### src/rtl/my_types_pkg.sv
// Shared pipeline control types.
// FSM state encoding and register-index type.
package my_types_pkg;

  typedef enum logic [1:0] {
    RUN    = 2'd0,
    DRAIN  = 2'd1,
    HALTED = 2'd2
  } pctrl_state_t;

  typedef logic [4:0] regbits_t;

endpackage

### src/rtl/pipeline_ctrl_sat_counter.sv
// Saturating up-counter with synchronous clear.
// Holds at all-ones instead of wrapping.
module sat_counter #(
  parameter int W = 16
) (
  input  logic         clk,
  input  logic         rst,
  input  logic         inc,
  input  logic         clr,
  output logic [W-1:0] count
);

  logic [W-1:0] r_cnt;

  always_ff @(posedge clk or posedge rst) begin
    if (rst) begin
      r_cnt <= '0;
    end else if (clr) begin
      r_cnt <= '0;
    end else if (inc && (r_cnt != '1)) begin
      r_cnt <= r_cnt + {{(W-1){1'b0}}, 1'b1};
    end
  end

  assign count = r_cnt;

endmodule

### src/rtl/pipeline_ctrl.sv
// Pipeline hold/flush/bubble sequencer with halt drain
// FSM and saturating stall/flush performance counters.
module pipeline_ctrl
  import my_types_pkg::*;
#(
  parameter int CNT_W = 16,
  parameter int REG_W = 5
) (
  input  logic             CLK,
  input  logic             RST,
  input  logic             ihit,
  input  logic             dhit,
  input  logic             exmem_dREN,
  input  logic             exmem_dWEN,
  input  logic             exmem_taken,
  input  logic             idex_dREN,
  input  logic [REG_W-1:0] idex_rd,
  input  logic [REG_W-1:0] ifid_rs,
  input  logic [REG_W-1:0] ifid_rt,
  input  logic             ifid_halt,
  input  logic             memwb_halt,
  output logic             WEN,
  output logic             ifid_WEN,
  output logic             ifid_FLUSH,
  output logic             idex_bubble,
  output logic             pc_WEN,
  output logic             pc_redirect,
  output logic             halted,
  output logic [CNT_W-1:0] dstall_cnt,
  output logic [CNT_W-1:0] hazard_cnt,
  output logic [CNT_W-1:0] flush_cnt
);

  pctrl_state_t r_state;
  pctrl_state_t w_next;

  logic w_act, w_dwait, w_lu, w_hold;
  logic w_r1, w_r2, w_r3, w_r4, w_r5, w_r6;

  assign w_act   = (r_state != HALTED);
  assign w_dwait = (exmem_dREN | exmem_dWEN) & ~dhit;
  assign w_lu    = idex_dREN & (idex_rd != '0) &
                   ((idex_rd == ifid_rs) | (idex_rd == ifid_rt));
  assign w_hold  = (r_state == DRAIN) | ifid_halt;

  // One-hot row selects so the decoder below is truly unique.
  assign w_r1 = w_act & w_dwait;
  assign w_r2 = w_act & ~w_dwait & exmem_taken;
  assign w_r3 = w_act & ~w_dwait & ~exmem_taken & w_lu;
  assign w_r4 = w_act & ~w_dwait & ~exmem_taken & ~w_lu & w_hold;
  assign w_r5 = w_act & ~w_dwait & ~exmem_taken & ~w_lu & ~w_hold & ~ihit;
  assign w_r6 = w_act & ~w_dwait & ~exmem_taken & ~w_lu & ~w_hold & ihit;

  always_comb begin
    WEN         = 1'b0;
    ifid_WEN    = 1'b0;
    ifid_FLUSH  = 1'b0;
    idex_bubble = 1'b0;
    pc_WEN      = 1'b0;
    pc_redirect = 1'b0;
    w_next      = r_state;
    unique case (1'b1)
      w_r1: begin
      end
      w_r2: begin
        WEN         = 1'b1;
        ifid_FLUSH  = 1'b1;
        idex_bubble = 1'b1;
        pc_WEN      = 1'b1;
        pc_redirect = 1'b1;
        w_next      = RUN;
      end
      w_r3: begin
        WEN         = 1'b1;
        idex_bubble = 1'b1;
      end
      w_r4: begin
        WEN        = 1'b1;
        ifid_FLUSH = 1'b1;
        w_next     = DRAIN;
      end
      w_r5: begin
        WEN        = 1'b1;
        ifid_FLUSH = 1'b1;
      end
      w_r6: begin
        WEN      = 1'b1;
        ifid_WEN = 1'b1;
        pc_WEN   = 1'b1;
      end
      default: begin
      end
    endcase
    // A retiring halt beats any redirect of younger work.
    if (w_act && memwb_halt && !w_dwait) begin
      w_next = HALTED;
    end
  end

  always_ff @(posedge CLK or posedge RST) begin
    if (RST) r_state <= RUN;
    else     r_state <= w_next;
  end

  assign halted = (r_state == HALTED);

  sat_counter #(.W(CNT_W)) u_dstall (
    .clk(CLK), .rst(RST), .inc(w_r1), .clr(1'b0), .count(dstall_cnt)
  );

  sat_counter #(.W(CNT_W)) u_hazard (
    .clk(CLK), .rst(RST), .inc(w_r3), .clr(1'b0), .count(hazard_cnt)
  );

  sat_counter #(.W(CNT_W)) u_flush (
    .clk(CLK), .rst(RST), .inc(w_r2), .clr(1'b0), .count(flush_cnt)
  );

endmodule
### config.mk
export PLATFORM = asap7
export DESIGN_NAME = pipeline_ctrl
export DESIGN_NICKNAME = d
export VERILOG_FILES = /design/src/rtl/my_types_pkg.sv /design/src/rtl/pipeline_ctrl_sat_counter.sv /design/src/rtl/pipeline_ctrl.sv
export SDC_FILE = /design/constraint.sdc
export NUM_CORES = 1
export LEC_CHECK = 0
export BUFFER_PORTS_ARGS = -buffer_cell BUFx4_ASAP7_75t_R
export CORE_ASPECT_RATIO = 0.75
export CORE_MARGIN = 1.2
export CORE_UTILIZATION = 32
export CORNER = BC
export CTS_CLUSTER_DIAMETER = 15
export CTS_CLUSTER_SIZE = 10
export DETAILED_ROUTE_END_ITERATION = 8
export GPL_TIMING_DRIVEN = 0
export PLACE_DENSITY = 0.66
export SLEW_MARGIN = 20
export SYNTH_ARGS = -nofsm -noshare
export SYNTH_HDL_FRONTEND = slang
export SYNTH_HIERARCHICAL = 1
export SYNTH_MINIMUM_KEEP_SIZE = 0
export SYNTH_SLANG_ARGS = --single-unit
### constraint.sdc
# times in ps, capacitances in fF
create_clock -name CLK -period 290 [get_ports CLK]
set_clock_uncertainty 10 [all_clocks]
set_input_delay 58 -clock CLK [delete_from_list [all_inputs] [get_ports CLK]]
set_output_delay 58 -clock CLK [all_outputs]
set_load 2 [all_outputs]
Word level (Yosys, flattened, before mapping)
Index checks and enable logic that the tools add are counted.

storage, ports and cells
  flip-flop bits (word level) = 50
  input port bits = 25
  output and inout port bits = 55
  logic and storage cells = 76

cells by class
  add/sub/neg operators = 3
  eq/ne operators = 10
  mux-type cells = 28
  bitwise logic cells = 22
  reduce and logical (&&, ||, !) cells = 9

operators by type and width
  cell                     count
  $add A16 B1 Y16 const B  3
  $ne A16 B16 Y1 const B   3
  $mux W1                  23
  $and A1 B1 Y1            13
  $eq A5 B5 Y1             2
  $mux W2                  5
  $not A1 Y1               6
  $logic_and A1 B1 Y1      5
  $reduce_bool A5 Y1       1
  $ne A2 B2 Y1 const B     2
  $ne A3 B2 Y1 const B     1
  $or A1 B1 Y1             3
  $reduce_and A3 Y1        1
  $reduce_bool A3 Y1       1
  $eq A2 B1 Y1 const B     1
  $eq A2 B2 Y1 const B     1
  $logic_not A1 Y1         1

Longest topological paths before layout
Gate-level depths: netlist of run 1.

  word-level depth = 14
  mapped depth = 12
  mapped depth without buffers = 10

Modules after synthesis
Netlist of run 1, hierarchy kept.

by module, submodules not included
  module         times used  cells each  area each (um^2)  seq. area each (um^2)
  sat_counter    3           93          12.816            6.065
  pipeline_ctrl  1           47          5.788             0.758

Least setup slack after synthesis of run 1
No wires, ideal clock.

  path kind = input to register
  start point = input port ifid_rt[1]
  end point = register u_hazard.r_cnt[9] (netlist: u_hazard/count[9])
  library setup time = 14.8 ps
  arrival = 257.1 ps
  required time = 265.2 ps
  slack = 8.2 ps
  stages on the path = 11
  buffers on the path = 1
  path through = XOR2x2 > OR5x1 > AO21x2 > OR3x1 > INVx2 > INVx1 > OR3x1 > AO21x1 > BUFx6f > OAI21x1 > OA211x2

between the ends
  longest elaborated chain between the ends = 5

RTL lines
  element                 RTL line                         source
  start: declaration      pipeline_ctrl.sv:19              input logic [REG_W-1:0] ifid_rt,
  $eq A5 B5 Y1            pipeline_ctrl.sv:43              ((idex_rd == ifid_rs) | (idex_rd == ifid_rt));
  $or A1 B1 Y1            pipeline_ctrl.sv:43
  $and A1 B1 Y1           pipeline_ctrl.sv:42              assign w_lu = idex_dREN & (idex_rd != '0) &
  $and A1 B1 Y1           pipeline_ctrl.sv:49              assign w_r3 = w_act & ~w_dwait & ~exmem_taken & w_lu;
  net w_r3                pipeline_ctrl.sv:38              logic w_r1, w_r2, w_r3, w_r4, w_r5, w_r6;
  $logic_and A1 B1 Y1     pipeline_ctrl_sat_counter.sv:20  end else if (inc && (r_cnt != '1)) begin
  end signal: assignment  pipeline_ctrl_sat_counter.sv:21  r_cnt <= r_cnt + {{(W-1){1'b0}}, 1'b1};
  end: declaration        pipeline_ctrl_sat_counter.sv:13  logic [W-1:0] r_cnt;

The timed path passes the listed nets, and every way through them passes these cells.
A chain may end at the register's enable or synchronous reset.

Final worst setup path of run 1
  start point = input port idex_rd[2]
  end point = output port ifid_FLUSH

between the ends
  longest elaborated chain between the ends = 12
  elaborated cells on any way between the ends = 17
  those cells by class = eq/ne: 2; mux: 5; bitwise: 9; reduce/logical: 1

RTL lines
  element                                             RTL line                                  source
  start: declaration                                  pipeline_ctrl.sv:17                       input logic [REG_W-1:0] idex_rd,
  $eq A5 B5 Y1 or $reduce_bool A5 Y1 (tied branches)  pipeline_ctrl.sv:43, pipeline_ctrl.sv:42
  $or A1 B1 Y1 or $and A1 B1 Y1 (tied branches)       pipeline_ctrl.sv:43, pipeline_ctrl.sv:42
  $and A1 B1 Y1 *                                     pipeline_ctrl.sv:42
  $not A1 Y1                                          pipeline_ctrl.sv:50, pipeline_ctrl.sv:51
  $and A1 B1 Y1                                       pipeline_ctrl.sv:50, pipeline_ctrl.sv:51
  $and A1 B1 Y1 (2 in a row)                          pipeline_ctrl.sv:51                       assign w_r5 = w_act & ~w_dwait & ~exmem_taken & ~w_lu & ~w_hold & ~ihit;
  $mux W1 (2 in a row)                                pipeline_ctrl.sv:62                       unique case (1'b1)
  $mux W1 * (3 in a row)                              pipeline_ctrl.sv:62
  end: declaration                                    pipeline_ctrl.sv:24                       output logic ifid_FLUSH,

Every way passes the cells marked *; elsewhere a longest branch is shown, timed or not.

==> results of run 1 <==
## through the flow
| stage | hold WS (ps) | TNS (ps) |
|---|---|---|
| floorplan | 31.7 | 0 |
| global placement | 34.0 | -137 |
| detailed placement | 34.1 | -162 |
| CTS | 5.68 | 0 |
| global route | 5.26 | 0 |
| finish | 6.88 | 0 |
## layer usage
metal	wire [um]	up-vias	global-route usage, %
M1	-	1300	-
M2	398	1886	13.5
M3	425	185	10.4
M4	97	41	2.72
M5	31	0	1.61
M6	0	0	0
M7	0	-	0
## state kept, by name, summed over array words and instances (netlist names)
signal,count
u_hazard/count,16
r_state,2
u_dstall/count,16
u_flush/count,16
## synthesized netlist by cell type, types with 2 or more instances
master,instances
OR4x1,6
OR3x2,3
AND2x4,2
AND2x2,11
OA21x2,8
XNOR2x2,6
OA211x2,18
TIEHIx1,4
AND3x1,16
OAI21x1,20
XNOR2x1,3
OR5x1,6
NOR2x1,5
AOI211x1,3
AO21x1,24
OR2x2,12
BUFx6f,3
OR3x1,22
DFFASRHQNx1,50
XOR2x2,9
NOR3x1,4
INVx1,64
AND4x1,3
BUFx2,3
AOI21x1,5
NAND2x1,9
## worst min path at each step
stage / start / end / slack (ps) / cells past startpoint
final: RST / r_state[1] / 7 / 2
after global routing: RST / r_state[1] / 5 / 2
after CTS: RST / r_state[0] / 6 / 2
after detailed placement: u_flush/count[0] / u_flush/count[0] / 34 / 1
after global placement: u_dstall/count[0] / u_dstall/count[0] / 34 / 1
after floorplan: u_dstall/count[0] / u_dstall/count[0] / 32 / 1
## cell type report
class | count | area, um2
repair buffers | 79 | 8.06
well taps | 74 | 2.16
plain buffers | 7 | 0.860
clock buffers | 6 | 0.685
clock inverters | 2 | 0.190
inverters | 65 | 2.86
fillers | 683 | 77.2
flip-flops and latches | 50 | 19.0
multi-input cells | 199 | 21.3
tie cells | 59 | 2.58
## critical path: cells and delay by family
kind,cells,cell delay (ps)
and+or+nand+nor,2,45
AOI/OAI and AO/OA,2,46
xor gates and xnor gates,1,19
buffers and inverters,2,36
## logic make-up after synthesis
kind of cell	Yosys count	share of synthesized area [%]
AND/OR/NAND/NOR	100	21.6
AO/OA/AOI/OAI	80	19.7
buffers and inverters	72	8.40
flip-flops	50	42.8
XOR/XNOR	19	7.02
other	5	0.494
## power breakdown
part           internal, mW  total [mW]        switching [mW]
combinational        0.0205      0.0450                0.0244
clock                0.0623       0.153                0.0902
sequential            0.140       0.140  0.000000000000000530
total                 0.223       0.337                 0.115
==> PnR_summary.wiki, run 1 <==
{| class="wikitable"
! Metric !! Value
|-
| Number of nets with antenna violations after routing || 0
|-
| Final std cells w/o fill || roughly 540
|-
| Most frequent standard cell in the layout excluding fill and tap cells || BUFx4
|-
| Post-CTS Setup Bufs || 0
|-
| Total die area || 201 um2
|-
| R2r worst-path depth || 11
|-
| Max Fclk || between 3 and 4 GHz
|-
| Cell count after placement || around 530
|-
| Max Cap Viol || 0
|-
| PD cells || 5850 nW/um2
|-
| Clock Path Buffers || 2
|-
| Destination of the worst register-to-register timing path || u_hazard/count[9]
|-
| Main area contributors after synthesis || DFFASRHQNx1 (43%), INVx1 (6.3%), OAI21x1 (5.3%)
|-
| Max-slew violations || 0
|-
| Type of the tightest min-delay check || primary input to async pin
|-
| CP Capture Point || ifid_FLUSH
|-
| Setup slack at placement || -23.2 ps
|-
| Maximum number of pins on one net before global-route repair || 17
|-
| Final Net Count || just under 500
|-
| Slowest cell on the critical path || OR5x1
|-
| Launch instance of the worst register-to-register path || r_state[1]
|-
| Run status || finished clean
|-
| Leakage dissipation || ~32 nW
|-
| Final Total Pwr || about 0.34 mW
|-
| Number of buffers inserted by hold repair at cts || 0
|-
| Post-synthesis average cell area || roughly 0.14 um2
|-
| Ordered list of cells on the worst path || BUFx4, XOR2x2, OR5x1, AO21x2, AO21x1, AND2x4, BUFx4
|-
| Number of DRC markers after the initial detailed-route iteration || 60
|-
| Post-synth top flop || DFFASRHQNx1
|-
| Most numerous cell on the critical path || BUFx4
|-
| Number of iterations in the first detailed-routing pass || 4
|-
| Post-DR wirelength/cell || approximately 1.8 um
|-
| Type of element launching the critical path || primary input
|-
| Layout Cell Area excl Fill || approximately 58 um2
|-
| Fin worst setup slack || roughly 17 ps
|-
| Clock tree from TritonCTS || built
|-
| Number of ports placed on the die boundary || 80
|-
| Category of the most critical setup path || primary input to output port
|-
| Final clock period utilization by the worst path || a little over nine tenths
|-
| Final hold violations || 0
|-
| Clock insertion delay at the later pin of the skew report || between 40 and 50 ps
|-
| Count of vias placed by the detailed router || approximately 3,400
|-
| Share of cells above drive strength 1 || a little over a third
|-
| Worst slew margin relative to its limit || 67.0%
|-
| Remaining Overflow, GRT || 0
|-
| Mapped Area || between 40 and 50 um2
|-
| Worst EP required || 222 ps
|-
| Number of different library cells in the post-synthesis netlist || 33
|-
| Vias per Instance || between 6 and 7
|-
| Library cell used as clock root buffer || BUFx4
|-
| Unrepaired setup endpoints after global routing || false
|-
| Cell area reported after detailed placement || around 57 um2
|-
| Worst reg-to-reg setup slack || around 18 ps
|-
| Die boundary height || ~13 um
|-
| Slew @ Worst Pin || around 110 ps
|-
| Leading area contributor after synthesis || DFFASRHQNx1
|-
| Count of cells resized by post-cts repair || 0
|-
| Maximum vdd drop || between 0.002 and 0.0025 V
|-
| Arrival time at the worst endpoint || ~200 ps
|-
| Register area share after synthesis || 42.8%
|-
| Number of rows created at floorplan || 37
|-
| First-pass GRT wire length || between 1500 and 2000 um
|-
| Core utilization of the finished layout || between 40% and 50%
|-
| Critical path capture point type || output port
|-
| Number of levels in the clock H-tree || 2
|-
| Number of endpoints failing setup at the final stage || 0
|-
| Source of the critical timing path || idex_rd[2]
|-
| Synth warnings || 35
|-
| Total routing usage reported by global routing || 5.73%
|-
| Layout Area Growth over Synthesis || 30.4%
|-
| Number of port buffers || 79
|-
| Biggest fanout along the worst timing path || 7
|-
| Flip-flop and latch count after synthesis || 50
|-
| Via count of the first global-routing pass || 3,136
|-
| Die X || about 16 um
|-
| Fraction of registers with async set/reset || between 90% and 100%
|-
| Effective utilization at floorplan || roughly a third
|-
| Sinks on the clock net || 50
|-
| Area share of the largest cell type after synthesis || 42.8%
|-
| Routability congestion estimate from global placement || ~0.56
|-
| CP max stage delay || 31 ps
|-
| Residual DRC || 0
|-
| Number of antenna diodes || 0
|-
| Total CTS buffers || 5
|-
| Floorplan Core Area || 135 um2
|-
| Syn Inst Count || approximately 330
|-
| Clock slew at the register clock pins of the worst setup and hold paths || between 20 and 25 ps
|-
| Placed wire-length estimate after detailed placement || just under 800 um
|-
| Commonest non-fill, non-tap cells in the layout || BUFx4 (84), INVx1 (64), DFFASRHQNx1 (50), TIEHIx1 (50), AO21x1 (24)
|-
| Final wirelength || around 950 um
|-
| Minimum clock period || 273 ps
|}
No activity file was read; power rests on OpenSTA's default activity.
==> inputs of run 2 (changes only) <==
Settings changed: BUFFER_PORTS_ARGS -buffer_cell BUFx4_ASAP7_75t_R to -buffer_cell BUFx2_ASAP7_75t_R.
==> PnR_summary.wiki, run 2 (same netlist as run 1, synthesis figures left out) <==
{| class="wikitable"
! Metric !! Value
|-
| Biggest fanout along the worst timing path || 10 (was 7)
|-
| Count of vias placed by the detailed router || 3,358 (was 3,412)
|-
| Core utilization of the finished layout || 41.1% (was 42.8%)
|-
| Most frequent standard cell in the layout excluding fill and tap cells || BUFx2 (was BUFx4)
|-
| Arrival time at the worst endpoint || 294 ps (was 205 ps)
|-
| R2r worst-path depth || 11 (unchanged)
|-
| Run status || finished clean (unchanged)
|-
| Slew @ Worst Pin || 103 ps (was 106 ps)
|-
| Maximum vdd drop || 0.00270 V (was 0.00205 V)
|-
| Total CTS buffers || 5 (unchanged)
|-
| Type of element launching the critical path || register (was primary input)
|-
| Worst EP required || 313 ps (was 222 ps)
|-
| Max Fclk || 3.70 GHz (was 3.66 GHz)
|-
| Count of cells resized by post-cts repair || 0 (unchanged)
|-
| Floorplan Core Area || 135 um2 (unchanged)
|-
| Residual DRC || 0 (unchanged)
|-
| Multi-input logic area || 21.3 um2 (unchanged)
|-
| Total routing usage reported by global routing || 5.63% (was 5.73%)
|-
| Total of fill cells in the finished design || 701 (was 683)
|-
| Worst slew margin relative to its limit || 67.7% (was 67.0%)
|-
| Number of endpoints failing setup at the final stage || 0 (unchanged)
|-
| Clock slew at the register clock pins of the worst setup and hold paths || 21 ps (about the same)
|-
| Max-slew violations || 0 (unchanged)
|-
| Setup slack at placement || -18.8 ps (was -23.2 ps)
|-
| Effective utilization at floorplan || 32.8% (unchanged)
|-
| Number of levels in the clock H-tree || 2 (unchanged)
|-
| Clock Path Buffers || 2 (unchanged)
|-
| Library cell used as clock root buffer || BUFx4 (unchanged)
|-
| Sinks on the clock net || 50 (unchanged)
|-
| Category of the most critical setup path || register to register (was primary input to output port)
|-
| Share of cells above drive strength 1 || 35.8% (unchanged)
|-
| Die boundary height || 12.6 um (unchanged)
|-
| Via count of the first global-routing pass || 3,043 (was 3,136)
|-
| Final hold violations || 0 (unchanged)
|-
| Routability congestion estimate from global placement || 0.567 (was 0.560)
|-
| Number of antenna diodes || 0 (unchanged)
|-
| Launch instance of the worst register-to-register path || r_state[1] (unchanged)
|-
| Max Cap Viol || 0 (unchanged)
|-
| First-pass GRT wire length || 1500 um (was 1540 um)
|-
| Number of ports placed on the die boundary || 80 (unchanged)
|-
| Setup TNS after final layout || 0 ps (unchanged)
|-
| Total die area || 201 um2 (unchanged)
|-
| Final clock period utilization by the worst path || 93.3% (was 94.1%)
|-
| Clock insertion delay at the later pin of the skew report || 44 ps (about the same)
|-
| Minimum clock period || 271 ps (was 273 ps)
|-
| Worst reg-to-reg setup slack || 19 ps (was 18 ps)
|-
| Fin worst setup slack || 19.4 ps (was 17.1 ps)
|-
| Number of port buffers || 79 (unchanged)
|-
| Final-layout worst hold slack || 3.90 ps (was 6.88 ps)
|-
| Layout Area Growth over Synthesis || 25.3% (was 30.4%)
|-
| Post-DR wirelength/cell || 1.70 um (was 1.76 um)
|-
| Final Total Pwr || 0.340 mW (was 0.337 mW)
|-
| Clock tree from TritonCTS || built (unchanged)
|-
| Post-CTS Setup Bufs || 0 (unchanged)
|-
| Wire length on M3 || 404 um (was 425 um)
|-
| Die X || 16.0 um (unchanged)
|-
| Placed wire-length estimate after detailed placement || 750 um (was 769 um)
|-
| Destination of the worst register-to-register timing path || u_hazard/count[9] (unchanged)
|-
| Number of nets with antenna violations after routing || 0 (unchanged)
|-
| PD cells || 6140 nW/um2 (was 5850 nW/um2)
|-
| Remaining Overflow, GRT || 0 (unchanged)
|-
| Maximum number of pins on one net before global-route repair || 17 (unchanged)
|-
| Number of DRC markers after the initial detailed-route iteration || 84 (was 60)
|-
| Number of buffers inserted by hold repair at cts || 0 (unchanged)
|-
| M4 Wirelength || 100 um (was 97 um)
|-
| Final Net Count || 491 (unchanged)
|-
| Leakage dissipation || 28.8 nW (was 31.7 nW)
|-
| Detailed-routing wirelength on M2 || 384 um (was 398 um)
|-
| Unrepaired setup endpoints after global routing || false (unchanged)
|-
| Commonest non-fill, non-tap cells in the layout || BUFx2 (82), INVx1 (64), DFFASRHQNx1 (50), TIEHIx1 (50), AO21x1 (24) (was BUFx4 (84), INVx1 (64), DFFASRHQNx1 (50), TIEHIx1 (50), AO21x1 (24))
|-
| Final wirelength || 919 um (was 952 um)
|-
| Type of the tightest min-delay check || primary input to async pin (unchanged)
|-
| Register area || 19.0 um2 (unchanged)
|-
| Critical path capture point type || register (was output port)
|-
| Vias per Instance || 6.21 (was 6.31)
|-
| Number of iterations in the first detailed-routing pass || 3 (was 4)
|-
| Number of rows created at floorplan || 37 (unchanged)
|}
run 2: report_power, final:
group	total (mW)	switching (mW)	internal, mW
registers	0.140	0.000000000000000526	0.140
logic	0.0404	0.0242	0.0162
clock network	0.160	0.0903	0.0697
total	0.340	0.114	0.226
run 2: how the worst max path moves through the flow:
| stage | to | start | depth (start not counted) | slack (ps) |
|---|---|---|---|---|
| after floorplan | u_hazard/count[9] | ifid_rt[1] | 11 | 8 |
| after global placement | u_hazard/count[9] | idex_rd[1] | 12 | -17 |
| after detailed placement | u_hazard/count[9] | idex_rd[1] | 12 | -19 |
| after CTS | u_hazard/count[9] | r_state[1] | 11 | 22 |
| after global routing | u_hazard/count[9] | r_state[1] | 11 | 14 |
| final | u_hazard/count[9] | r_state[1] | 11 | 19 |
run 2: worst max-delay path, cell delays in order (launching register included):
cell and delay, ps:
DFFASRHQNx1 60, OA22x2 26, BUFx10 17, INVx1 10
OR3x1 24, INVx2 9, INVx1 14, OR3x1 22
AO21x1 18, BUFx6f 16, OAI21x1 9, OA211x2 21
run 2: through the flow:
step / cells / instance area [um2]
3_5_place_dp: 533 / 54.5
4_1_cts: 541 / 55.4
6_report: 541 / 55.4
2_1_floorplan: 380 / 46.6
3_3_place_gp: 533 / 54.5
5_1_grt: 541 / 55.4
run 2: area by class of cell:
class / count / area share [%]
clock inverters: 2 / 0.316
well taps: 74 / 3.89
inverters: 65 / 5.16
flip-flops and latches: 50 / 34.2
clock buffers: 6 / 1.34
repair buffers: 79 / 10.4
multi-input cells: 199 / 38.5
tie cells: 59 / 4.66
plain buffers: 7 / 1.55
run 2: per-layer routing:
metal | up-vias | GRT usage (%) | part of all wire (%)
M1 | 1299 | - | -
M2 | 1818 | 13.4 | 42
M3 | 199 | 10.1 | 44
M4 | 42 | 2.81 | 11
M5 | 0 | 1.51 | 3.2
M6 | 0 | 0 | 0
M7 | - | 0 | 0
==> inputs of run 3 (changes only) <==
Settings changed: RECOVER_POWER set to 50.
==> PnR_summary.wiki, run 3 (same netlist as run 1, synthesis figures left out) <==
{| class="wikitable"
! Metric !! Value
|-
| Critical path capture point type || output port (was register)
|-
| Post-CTS Setup Bufs || 0 (unchanged)
|-
| Routability congestion estimate from global placement || 0.567 (unchanged)
|-
| Worst EP required || 222 ps (was 313 ps)
|-
| Max-slew violations || 0 (unchanged)
|-
| Final clock period utilization by the worst path || 93.9% (was 93.3%)
|-
| Worst slew margin relative to its limit || 67.7% (unchanged)
|-
| Setup slack at placement || -18.8 ps (unchanged)
|-
| Vias per Instance || 6.21 (about the same)
|-
| Number of ports placed on the die boundary || 80 (unchanged)
|-
| Cell count after placement || 533 (unchanged)
|-
| Unrepaired setup endpoints after global routing || false (unchanged)
|-
| Final std cells w/o fill || 541 (unchanged)
|-
| Type of the tightest min-delay check || primary input to async pin (unchanged)
|-
| First-pass GRT wire length || 1500 um (unchanged)
|-
| Total die area || 201 um2 (unchanged)
|-
| Count of vias placed by the detailed router || 3,361 (was 3,358)
|-
| Max Fclk || 3.67 GHz (was 3.70 GHz)
|-
| Max Cap Viol || 0 (unchanged)
|-
| Worst path buffer plus inverter count || 2 (was 5)
|-
| Cell area reported after detailed placement || 54.5 um2 (unchanged)
|-
| Clock insertion delay at the later pin of the skew report || 44 ps (about the same)
|-
| Kind of cell with the highest combined delay on the critical path || compound AO/OA/AOI/OAI gates (unchanged)
|-
| Number of buffers inserted by hold repair at cts || 0 (unchanged)
|-
| Ordered list of cells on the worst path || BUFx2, XOR2x2, OR5x1, AO21x1, AO21x1, AND2x4, BUFx2 (was OA22x2, BUFx10, INVx1, OR3x1, INVx2, INVx1, OR3x1, AO21x1, BUFx6f, OAI21x1, OA211x2)
|-
| Via count of the first global-routing pass || 3,043 (unchanged)
|-
| M4 Wirelength || 100 um (unchanged)
|-
| Library cell used as clock root buffer || BUFx4 (unchanged)
|-
| Sinks on the clock net || 50 (unchanged)
|-
| Total routing usage reported by global routing || 5.63% (unchanged)
|-
| Residual DRC || 0 (unchanged)
|-
| Minimum clock period || 272 ps (was 271 ps)
|-
| Placed wire-length estimate after detailed placement || 750 um (unchanged)
|-
| Clock slew at the register clock pins of the worst setup and hold paths || 21 ps (about the same)
|-
| Final-layout worst hold slack || 3.90 ps (unchanged)
|-
| Final Net Count || 491 (unchanged)
|-
| Clock Path Buffers || 2 (unchanged)
|-
| Layout Area Growth over Synthesis || 25.3% (about the same)
|-
| Final wirelength || 920 um (was 919 um)
|-
| PD cells || 6140 nW/um2 (about the same)
|-
| Die boundary height || 12.6 um (unchanged)
|-
| Total CTS buffers || 5 (unchanged)
|-
| Type of element launching the critical path || primary input (was register)
|-
| Number of DRC markers after the initial detailed-route iteration || 84 (unchanged)
|-
| Maximum number of pins on one net before global-route repair || 17 (unchanged)
|-
| Maximum vdd drop || 0.00271 V (was 0.00270 V)
|-
| Biggest fanout along the worst timing path || 7 (was 10)
|-
| Total of fill cells in the finished design || 700 (was 701)
|-
| Core utilization of the finished layout || 41.1% (about the same)
|-
| Arrival time at the worst endpoint || 204 ps (was 294 ps)
|-
| Layout Cell Area excl Fill || 55.4 um2 (about the same)
|-
| Number of iterations in the first detailed-routing pass || 3 (unchanged)
|-
| Run status || finished clean (unchanged)
|-
| Number of nets with antenna violations after routing || 0 (unchanged)
|-
| Most frequent standard cell in the layout excluding fill and tap cells || BUFx2 (unchanged)
|-
| Final hold violations || 0 (unchanged)
|-
| Post-DR wirelength/cell || 1.70 um (about the same)
|-
| Effective utilization at floorplan || 32.8% (unchanged)
|-
| Number of endpoints failing setup at the final stage || 0 (unchanged)
|-
| Category of the most critical setup path || primary input to output port (was register to register)
|-
| Clock tree from TritonCTS || built (unchanged)
|-
| Count of cells resized by post-cts repair || 0 (unchanged)
|-
| Share of cells above drive strength 1 || 35.5% (was 35.8%)
|-
| Remaining Overflow, GRT || 0 (unchanged)
|-
| Detailed-routing wirelength on M2 || 385 um (was 384 um)
|-
| Wire length on M3 || 404 um (unchanged)
|-
| Number of port buffers || 79 (unchanged)
|-
| Leakage dissipation || 28.8 nW (about the same)
|-
| Fin worst setup slack || 17.8 ps (was 19.4 ps)
|-
| Number of antenna diodes || 0 (unchanged)
|-
| Die X || 16.0 um (unchanged)
|-
| Commonest non-fill, non-tap cells in the layout || BUFx2 (82), INVx1 (64), DFFASRHQNx1 (50), TIEHIx1 (50), AO21x1 (25) (was BUFx2 (82), INVx1 (64), DFFASRHQNx1 (50), TIEHIx1 (50), AO21x1 (24))
|-
| Number of levels in the clock H-tree || 2 (unchanged)
|-
| Slew @ Worst Pin || 103 ps (unchanged)
|-
| Slowest cell on the critical path || OR5x1 (was DFFASRHQNx1)
|-
| CP max stage delay || 31 ps (was 60 ps)
|-
| Number of rows created at floorplan || 37 (unchanged)
|-
| Floorplan Core Area || 135 um2 (unchanged)
|}
run 3: cell type report:
class	count	area (um2)	share of cell area, %
tie cells	59	2.58	4.66
flip-flops and latches	50	19.0	34.2
well taps	74	2.16	3.89
plain buffers	7	0.860	1.55
repair buffers	79	5.76	10.4
inverters	65	2.86	5.16
clock inverters	2	0.175	0.316
multi-input cells	199	21.3	38.5
clock buffers	6	0.744	1.34
run 3: power breakdown:
group          internal [mW]        switching [mW]
clock network         0.0697                0.0903
logic                 0.0161                0.0242
registers              0.140  0.000000000000000526
run 3: worst paths after layout:
path / startpoint / to / slack, ps / cells past startpoint
max: idex_rd[1] / ifid_FLUSH / 18 / 7
min: RST / r_state[0] / 4 / 2
max reg2reg: r_state[1] / u_hazard/count[9] / 19 / 11
min reg2reg: u_hazard/count[15] / u_hazard/count[14] / 34 / 1
max in group asynchronous: RST / u_hazard/count[0] / 221 / 2
min in group CLK: memwb_halt / r_state[0] / 20 / 3
run 3: stage by stage:
step / TNS (ps) / total power, mW
finish: 0 / 0.340
global placement: -108 / 0.184
global route: 0 / 0.354
detailed placement: -120 / 0.184
floorplan: 0 / 0.172
CTS: 0 / 0.343
run 3: per-layer routing:
layer	share of wire [%]	vias up	track usage, %
M1	-	1299	-
M2	42	1821	13.4
M3	44	199	10.1
M4	11	42	2.81
M5	3.2	0	1.51
M6	0	0	0
M7	0	-	0
